==> src/rtl/pe_inject_sched.sv <==
// Round-robin injection scheduler: stamps granted payloads with {src, table dst} and queues them for the switch PE port.
// Optional INJ_STALL_CNT_EN adds a saturating PE back-pressure stall counter (stall_clr / stall_cnt).
module pe_inject_sched #(
  parameter int NUM_REQ     = 4,
  parameter int data_width  = 8,
  parameter int x_size      = 2,
  parameter int y_size      = 2,
  parameter int x_coord     = 3,
  parameter int y_coord     = 1,
  parameter int FIFO_DEPTH  = 4,
  parameter int total_width = 2*x_size + 2*y_size + data_width
) (
  input  logic                            clk,
  input  logic                            rstn,
  input  logic [NUM_REQ-1:0]              req_valid,
  input  logic [NUM_REQ*data_width-1:0]   req_data,
  output logic [NUM_REQ-1:0]              req_ready,
  input  logic                            cfg_we,
  input  logic [2:0]                      cfg_idx,
  input  logic [x_size+y_size-1:0]        cfg_dst,
  output logic                            o_valid_pe,
  output logic [total_width-1:0]          o_data_pe,
  input  logic                            i_ready_pe,
  output logic [$clog2(FIFO_DEPTH):0]     fifo_count,
  output logic                            idle
`ifdef INJ_STALL_CNT_EN
  ,
  input  logic                            stall_clr,
  output logic [15:0]                     stall_cnt
`endif
);
  localparam int PW = $clog2(NUM_REQ);
  localparam int AW = $clog2(FIFO_DEPTH);
  localparam int CW = AW + 1;
  localparam int DW = x_size + y_size;

  logic [DW-1:0]          r_tab [NUM_REQ];
  logic [total_width-1:0] r_mem [FIFO_DEPTH];
  logic [AW-1:0]          r_wr;
  logic [AW-1:0]          r_rd;
  logic [CW-1:0]          r_count;
  logic [PW-1:0]          r_ptr;

  logic [NUM_REQ-1:0]     w_grant;
  logic [PW-1:0]          w_gidx;
  logic [PW-1:0]          w_cand;
  logic                   w_full;
  logic                   w_push;
  logic                   w_pop;
  logic [total_width-1:0] w_flit;

  // No fall-through: a full FIFO refuses grants even if the head pops this cycle.
  assign w_full = (r_count == CW'(FIFO_DEPTH));

  always_comb begin
    w_grant = '0;
    w_gidx  = '0;
    w_cand  = '0;
    for (int k = 0; k < NUM_REQ; k++) begin
      w_cand = r_ptr + PW'(k);
      if (rstn && !w_full && (w_grant == '0) && req_valid[w_cand]) begin
        w_grant[w_cand] = 1'b1;
        w_gidx          = w_cand;
      end
    end
  end

  assign req_ready = w_grant;
  assign w_push    = |w_grant;
  assign w_pop     = (r_count != '0) && i_ready_pe;
  assign w_flit    = {req_data[w_gidx*data_width +: data_width],
                      x_size'(x_coord), y_size'(y_coord), r_tab[w_gidx]};

  always_ff @(posedge clk or negedge rstn) begin
    if (!rstn) begin
      r_wr    <= '0;
      r_rd    <= '0;
      r_count <= '0;
      r_ptr   <= '0;
      for (int i = 0; i < FIFO_DEPTH; i++) r_mem[i] <= '0;
      for (int i = 0; i < NUM_REQ; i++)    r_tab[i] <= '0;
    end else begin
      if (w_push) begin
        r_mem[r_wr] <= w_flit;
        r_wr        <= r_wr + AW'(1);
        r_ptr       <= w_gidx + PW'(1);
      end
      if (w_pop) r_rd <= r_rd + AW'(1);
      if (w_push && !w_pop)      r_count <= r_count + CW'(1);
      else if (w_pop && !w_push) r_count <= r_count - CW'(1);
      // Grant above already read the old entry, so a same-cycle write only affects later flits.
      if (cfg_we && (32'(cfg_idx) < NUM_REQ)) r_tab[cfg_idx[PW-1:0]] <= cfg_dst;
    end
  end

  assign o_valid_pe = (r_count != '0);
  assign o_data_pe  = r_mem[r_rd];
  assign fifo_count = r_count;
  assign idle       = (r_count == '0) && !(|req_valid);

`ifdef INJ_STALL_CNT_EN
  logic [15:0] r_stall;
  always_ff @(posedge clk or negedge rstn) begin
    if (!rstn)                                                   r_stall <= '0;
    else if (stall_clr)                                          r_stall <= '0;
    else if (o_valid_pe && !i_ready_pe && (r_stall != 16'hFFFF)) r_stall <= r_stall + 16'd1;
  end
  assign stall_cnt = r_stall;
`endif

endmodule

==> config.mk <==
export PLATFORM = asap7
export DESIGN_NAME = pe_inject_sched
export DESIGN_NICKNAME = d
export VERILOG_FILES = /design/src/rtl/pe_inject_sched.sv
export SDC_FILE = /design/constraint.sdc
export NUM_CORES = 1
export LEC_CHECK = 0
export BUFFER_PORTS_ARGS = -buffer_cell BUFx2_ASAP7_75t_R
export CORE_MARGIN = 1
export CORE_UTILIZATION = 35
export CORNER = BC
export CTS_CLUSTER_DIAMETER = 30
export DETAILED_ROUTE_END_ITERATION = 16
export SYNTH_ARGS = -nofsm -noshare
export SYNTH_HDL_FRONTEND = slang
export SYNTH_SLANG_ARGS = --single-unit
==> constraint.sdc <==
# times in ps, capacitances in fF
create_clock -name clk -period 540 [get_ports clk]
set_input_delay 162 -clock clk [delete_from_list [all_inputs] [get_ports clk]]
set_output_delay 162 -clock clk [all_outputs]
set_load 5 [all_outputs]
==> impl_metrics.yaml, run 1 <==
worst_setup_path:
  cp_slowest_cell: "OA211x2"
  rr_startpoint: "r_ptr[0]"
  end_kind: "output pin"
  cp_max_fo: 8
  r2r_cells: 9
  crit_path_start_kind: "input port"
  arrival_ps: 341
  required_ps: 378
  cp_cell_sequence: "BUFx2, INVx1, AO211x2, OA211x2, AO21x2, AO21x2, AND2x2, BUFx2"
  crit_type: "input port to output pin"
  cpPeakStageDelay_ps: 31
  r2r_slack_ps: 142
  r2r_end: "r_mem[12]"
global_routing:
  grt.overflow.total: 0
  grtUsagem2_pct: 16.55
  grt_pass1_wl_um: 2806
  busiest_layer: "M2"
  grtUsageTotal_pct: 7.294
  use_m4_pct: 2.206
  grt_max_degree: 68
  grt_pass1_vias: 5417
  use_m3_pct: 14.98
timing:
  skew_ps: 3.013
  slew_viol_final: 0
  post-route-min-period_ps: 503.0
  max-slew-margin-rel_pct: 44.25
  setup_viol_count_final: 0
  setup_slack_ps: 36.98
  fin_hold_ws_ps: 36.21
  tightest_slew_ps: 178.4
  finalSetupTns_ps: 0
  fmax_mhz: 1988
  rsz0062_at_grt: "false"
  fin_crit_sh_pct: 93.15
  hold_viol: 0
yosys:
  ys_seq_area_share_pct: 35.46
  yosysUniqueCellTypes: 40
  avgSynthCellArea_um2: 0.1475
  synthCells: 558
  synth_top_area_share_pct: 35.46
  ys_ff_latch: 77
  async_flop_share_pct: 100.0
  ys_warn_count: 1
  netlist_area_um2: 82.32
  yosysTopAreaCell: "DFFASRHQNx1"
  synthTopCellsByArea: "DFFASRHQNx1, AO211x2, NAND2x1, OA211x2, OA21x2"
  synthFlopType: "DFFASRHQNx1"
min_path:
  hp-start: "r_mem[39]"
  hold_path_depth: 1
  whs_endpoint: "r_mem[39]"
  worstHoldPathType: "register to register"
clocking:
  clk_latency_ps: 48
  cts-root-buf: "BUFx4"
  clkSinkCount: 77
  cts_inserted_buffers: 9
  cts_tree: "built"
  clock_path_buffers: 2
  cts_hold_buf: 0
  cts_setup_buffers: 0
  htreeDepth: 3
  clkTransAtPathRegs_ps: 20
  post_cts_resized: 0
pwr:
  p_leak_nw: 45.37
  p_per_area_nw_per_um2: 18510
  ir_worst_vdd_v: 0.007798
route:
  drtPass1Iterations: 3
  wirelength_um: 1796
  post_drt_via_cell_ratio: 7.326
  dr_wl_m4_um: 143
  vias: 5802
  drc: 0
  m2_length_um: 694
  drt-initial-drc-count: 110
  drtAntennaViolNets: 0
  wire_per_inst_um: 2.268
  dr_wl_m3_um: 903
final_layout:
  finalNonFillerCells: 792
  final_cell_mix: "NAND2x1, DFFASRHQNx1, TIEHIx1"
  diodes: 0
  layout_commonest_cell: "NAND2x1"
  drive_gt1_share_pct: 43.09
  syn_to_final_growth_pct: 10.86
  final_net_count: 722
  fillers: 1130
placed_design:
  dp_slack_ps: 38.92
  port_buffers: 70
  routabilityCongestion: 0.5556
  placed_cells: 776
  dp_hpwl_um: 1247
die:
  core-area_um2: 231.1
  dieArea_um2: 300.5
  ioPinCount: 72
  die_w_um: 17.34
  initial_utilization_pct: 35.63
  die_height_um: 17.34
  rows: 56
run_status:
  status: "complete, no violations"
flow_run:
  drv_cap: 0
[final cells by class]
cell class / instances / area (µm²) / area share (%)
inverters: 31 / 1.429 / 1.566
multi-input cells: 397 / 46.22 / 50.65
repair buffers: 81 / 6.065 / 6.646
well taps: 112 / 3.266 / 3.579
clock inverters: 5 / 0.4082 / 0.4474
tie cells: 78 / 3.412 / 3.739
clock buffers: 11 / 1.268 / 1.390
flip-flops and latches: 77 / 29.19 / 31.99
[how the worst max path moves through the flow]
stage | from | to | slack (ps) | cells past startpoint
after floorplan | req_valid[2] | req_ready[1] | 32 | 8
after global placement | req_valid[3] | req_ready[1] | 43 | 9
after detailed placement | req_valid[3] | req_ready[1] | 39 | 8
after CTS | req_valid[3] | req_ready[1] | 39 | 8
after global routing | req_valid[3] | req_ready[1] | 34 | 8
final | req_valid[3] | req_ready[1] | 37 | 8
[critical path: cells and delay by family]
family                 cells  cell delay [ps]
buffers and inverters      3               53
AND/OR/NAND/NOR            1               18
AO/OA/AOI/OAI              4              105
[metrics by stage]
step	power [W]	cell area [µm²]	utilization, %
2_1_floorplan	0.001466	85.64	-
3_3_place_gp	0.001542	89.58	38.77
3_5_place_dp	0.001553	89.58	38.77
4_1_cts	0.001694	91.26	39.49
5_1_grt	0.001750	91.26	39.49
6_report	0.001690	91.26	39.49
[cell families (layout without fill, tap and decap cells)]
kind of cell / Yosys count / after routing / share of synthesized area [%]
xor+xnor: 6 / 6 / 1.169
compound gates: 220 / 220 / 35.95
other cells: 2 / 78 / 0.1063
flops: 77 / 77 / 35.46
simple gates: 171 / 171 / 19.02
buf+inv: 82 / 128 / 8.289
[routing by layer]
| metal | part of all wire (%) | up-vias |
|---|---|---|
| M5 | 3.0 | 0 |
| M3 | 50 | 328 |
| M4 | 8.0 | 47 |
| M7 | 0 | - |
| M6 | 0 | 0 |
| M1 | - | 2150 |
| M2 | 39 | 3277 |
[flip-flops by register name, indices dropped and copies added (netlist names)]
register,count
r_ptr,2
r_wr,2
fifo_count,3
r_rd,2
r_mem,52
r_tab,16
[where the power goes]
part           internal [W]  switching [W]
clock network     0.0000619      0.0000803
logic              0.000503       0.000593
registers          0.000351      0.0000999
total              0.000916       0.000773
[cell usage after synthesis, drive strengths merged, types with 10 or more instances]
cell / n
OR2: 26
OA211: 49
AO21: 28
AND2: 19
NAND2: 80
BUF: 51
NOR2: 20
AO221: 21
OA21: 45
OR4: 10
DFFASRHQN: 77
OAI21: 12
AOI21: 18
AO211: 36
INV: 31
No activity file was read; power rests on OpenSTA's default activity.
==> run 2: changes to the inputs <==
- clock period: 540 -> 550 ps (I/O delays scaled with it)
==> run 2 against run 1 <==
Sequential share of layout area hardly changed. Utilization barely moved. Routed wire length is 0.56% lower. Register-to-register slack gained 3 ps. Critical path type unchanged. Largest power group unchanged.
==> impl_metrics.yaml, run 2 (synthesized netlist as in run 1, its figures left out) <==
clocking:
  clkTransAtPathRegs_ps: 19
  cts_hold_buf: 0
  cts_inserted_buffers: 9
  cts_setup_buffers: 0
  clk_latency_ps: 48
  cts_tree: "built"
  htreeDepth: 3
  clkSinkCount: 77
  post_cts_resized: 0
  clock_path_buffers: 2
  cts-root-buf: "BUFx4"
worst_setup_path:
  cp_cell_sequence: "BUFx2, INVx1, AO211x2, OA211x2, AO21x2, AO21x2, AND2x2, BUFx2"
  cp_max_fo: 8
  r2r_slack_ps: 145
  crit_start: "req_valid[3]"
  cp_slowest_cell: "OA211x2"
  cpPeakStageDelay_ps: 31
  end_kind: "output pin"
  arrival_ps: 344
  crit_type: "input port to output pin"
  r2r_cells: 9
  required_ps: 385
  crit_path_start_kind: "input port"
  rr_startpoint: "r_ptr[0]"
  r2r_end: "r_mem[35]"
die:
  initial_utilization_pct: 35.63
  die_w_um: 17.34
  ioPinCount: 72
  rows: 56
  dieArea_um2: 300.5
  die_height_um: 17.34
  core-area_um2: 231.1
placed_design:
  dp_slack_ps: 42.53
  port_buffers: 70
  dp_hpwl_um: 1247
  routabilityCongestion: 0.5509
global_routing:
  grt_pass1_vias: 5379
  grtUsageTotal_pct: 7.288
  grt_max_degree: 68
  grt.overflow.total: 0
  grt_pass1_wl_um: 2792
route:
  drc: 0
  dr_wl_m3_um: 889
  post_drt_via_cell_ratio: 7.235
  m2_length_um: 713
  vias: 5723
  wire_per_inst_um: 2.258
  drtAntennaViolNets: 0
  wirelength_um: 1786
  drt-initial-drc-count: 163
  drtPass1Iterations: 4
  dr_wl_m4_um: 125
timing:
  post-route-min-period_ps: 508.8
  max-slew-margin-rel_pct: 44.75
  tightest_slew_ps: 176.8
  fmax_mhz: 1965
  setup_viol_count_final: 0
  setup_slack_ps: 41.18
  fin_crit_sh_pct: 92.51
  rsz0062_at_grt: "false"
  finalSetupTns_ps: 0
  skew_ps: 3.853
  slew_viol_final: 0
  hold_viol: 0
final_layout:
  diodes: 0
  drive_gt1_share_pct: 43.00
  layout_commonest_cell: "NAND2x1"
  syn_to_final_growth_pct: 10.77
  regMostFlops: "r_mem"
  final_cell_mix: "NAND2x1, DFFASRHQNx1, TIEHIx1"
  largest_reg_flops: 52
  final_net_count: 721
min_path:
  worstHoldPathType: "register to register"
  hp-start: "r_mem[39]"
  hold_path_depth: 1
  whs_endpoint: "r_mem[39]"
pwr:
  p_per_area_nw_per_um2: 18180
  ir_worst_vdd_v: 0.007844
  p_leak_nw: 45.32
  power_w: 0.001657
run_status:
  status: "complete, no violations"
flow_run:
  drv_cap: 0
run 2: changes by cell type in the layout (fill, tap and decap cells not counted), sizes merged:
| cell | delta |
|---|---|
| BUF | +1 |
| INV | -2 |
run 2: worst max path at each step:
stage | slack [ps] | depth (start not counted) | to
floorplan | 36 | 8 | req_ready[1]
global placement | 46 | 9 | req_ready[1]
detailed placement | 43 | 8 | req_ready[1]
CTS | 42 | 8 | req_ready[1]
global route | 37 | 8 | req_ready[1]
finish | 41 | 8 | req_ready[1]
run 2: worst max-delay path: cells and delay by family:
kind            cells  cell delay (ps)
simple gates        1               18
compound gates      4              105
buf+inv             3               53
run 2: where the power goes:
group	internal [W]	switching [W]	leakage (nW)	total, W
Combinational	0.000493	0.000584	34.6	0.00108
Sequential	0.000345	0.0000956	9.43	0.000441
Clock	0.0000667	0.0000731	1.30	0.000140
run 2: final cells by class:
type                       count  area, µm²
clock buffer                  13      1.473
clock inverter                 3     0.2187
fill                        1142      139.9
inverter                      31      1.429
multi-input combinational    397      46.22
sequential                    77      29.19
tap                          112      3.266
tie                           78      3.412
timing repair buffer          80      5.978
run 2: per-layer routing:
| metal | part of all wire (%) | vias to the layer above | track usage, % |
|---|---|---|---|
| M7 | 0 | - | 0 |
| M6 | 0 | 0 | 0 |
| M5 | 3.2 | 0 | 2.242 |
| M4 | 7.0 | 49 | 1.764 |
| M3 | 50 | 311 | 14.71 |
| M2 | 40 | 3215 | 16.90 |
| M1 | - | 2148 | - |
run 2: through the flow:
stage	utilization (%)	cell area (µm²)	hold slack, ps	std cells
3_5_place_dp	38.73	89.49	36.98	775
6_report	39.46	91.18	38.01	791
2_1_floorplan	-	85.64	34.91	634
3_3_place_gp	38.73	89.49	36.21	775
5_1_grt	39.46	91.18	38.93	791
4_1_cts	39.46	91.18	37.37	791
==> run 3: changes to the inputs <==
- CORE_UTILIZATION: 35 -> 45
- PLACE_DENSITY: default -> 0.66
==> run 3 against run 2 <==
Worst hold slack got worse by 0.75 ps. Die area fell by 20%. Sequential share of layout area rose by 0.11 points. Via count up 1.6%. Critical endpoint unchanged. Largest power group unchanged.
==> impl_metrics.yaml, run 3 (synthesized netlist as in run 1, its figures left out) <==
flow_run:
  drv_cap: 0
route:
  drc: 0
  wirelength_um: 1771
  wire_per_inst_um: 2.285
  vias: 5816
  drtPass1Iterations: 4
  post_drt_via_cell_ratio: 7.505
  drt-initial-drc-count: 161
  drtAntennaViolNets: 0
die:
  die_w_um: 15.53
  ioPinCount: 72
  initial_utilization_pct: 46.27
  rows: 49
  die_height_um: 15.53
  core-area_um2: 177.9
  dieArea_um2: 241.0
worst_setup_path:
  r2r_cells: 9
  cp_max_fo: 8
  required_ps: 385
  end_kind: "output pin"
  crit_start: "req_valid[3]"
  r2r_end: "r_mem[33]"
  r2r_slack_ps: 143
  crit_end: "req_ready[1]"
  crit_type: "input port to output pin"
  rr_startpoint: "r_ptr[0]"
  arrival_ps: 343
  crit_path_start_kind: "input port"
pwr:
  p_leak_nw: 45.46
  p_per_area_nw_per_um2: 18320
  ir_worst_vdd_v: 0.003277
final_layout:
  diodes: 0
  syn_to_final_growth_pct: 10.40
  final_cell_mix: "NAND2x1, DFFASRHQNx1, TIEHIx1"
  final_net_count: 720
  drive_gt1_share_pct: 42.84
  finalNonFillerCells: 775
  layout_commonest_cell: "NAND2x1"
  regMostFlops: "r_mem"
  largest_reg_flops: 52
placed_design:
  port_buffers: 70
  placed_cells: 760
  routabilityCongestion: 0.5784
  dp_hpwl_um: 1174
timing:
  skew_ps: 2.185
  rsz0062_at_grt: "false"
  slew_viol_final: 0
  hold_viol: 0
  finalSetupTns_ps: 0
  max-slew-margin-rel_pct: 45.95
  tightest_slew_ps: 172.9
  fin_crit_sh_pct: 92.37
  fmax_mhz: 1968
  post-route-min-period_ps: 508.0
  setup_viol_count_final: 0
clocking:
  clk_latency_ps: 47
  htreeDepth: 3
  clock_path_buffers: 2
  cts_tree: "built"
  post_cts_resized: 0
  cts_setup_buffers: 0
  cts-root-buf: "BUFx4"
  clkSinkCount: 77
  clkTransAtPathRegs_ps: 17
  cts_inserted_buffers: 9
  cts_hold_buf: 0
global_routing:
  grt_pass1_vias: 5340
  grt_max_degree: 76
  grt.overflow.total: 0
  grt_pass1_wl_um: 2771
  grtUsageTotal_pct: 8.958
run_status:
  status: "complete, no violations"
min_path:
  worstHoldPathType: "register to register"
run 3: through the flow:
step	util, %	setup WS [ps]	total power, W	cell area [µm²]	hold WS [ps]
CTS	51.09	43.65	0.001668	90.88	36.92
global route	51.09	38.25	0.001722	90.88	38.06
detailed placement	50.06	44.13	0.001518	89.05	36.55
finish	51.09	41.99	0.001665	90.88	37.26
floorplan	-	36.00	0.001439	85.64	34.91
global placement	50.06	46.53	0.001509	89.05	36.25
run 3: metal layers:
metal	vias to the layer above	track usage (%)	wire length [µm]
M1	2145	-	-
M2	3274	19.62	642
M3	339	19.05	916
M4	58	2.873	164
M5	0	1.906	48
M6	0	0	0
M7	-	0	0
run 3: power breakdown:
| group | switching [W] | total, W | internal, W |
|---|---|---|---|
| Clock | 0.0000705 | 0.000151 | 0.0000802 |
| Combinational | 0.000583 | 0.00107 | 0.000492 |
| Sequential | 0.0000947 | 0.000440 | 0.000345 |
| Total | 0.000748 | 0.00167 | 0.000917 |
run 3: area by class of cell:
| type | count | area, µm² |
|---|---|---|
| fill | 926 | 87.01 |
| multi-input combinational | 397 | 46.22 |
| sequential | 77 | 29.19 |
| timing repair buffer | 79 | 5.949 |
| tie | 78 | 3.412 |
| tap | 98 | 2.858 |
| clock buffer | 15 | 1.823 |
| inverter | 31 | 1.429 |
run 3: worst min path at each step:
stage	start	depth (start not counted)	to	slack, ps
after floorplan	r_mem[39]	1	r_mem[39]	35
after global placement	r_mem[39]	1	r_mem[39]	36
after detailed placement	r_mem[39]	1	r_mem[39]	37
after CTS	r_mem[39]	1	r_mem[39]	37
after global routing	r_mem[39]	1	r_mem[39]	38
final	r_mem[39]	1	r_mem[39]	37
run 3: critical path: stages:
cell and delay [ps]:
BUFx2 17, INVx1 16, AO211x2 21, OA211x2 30, AO21x2 26, AO21x2 27
AND2x2 18, BUFx2 19
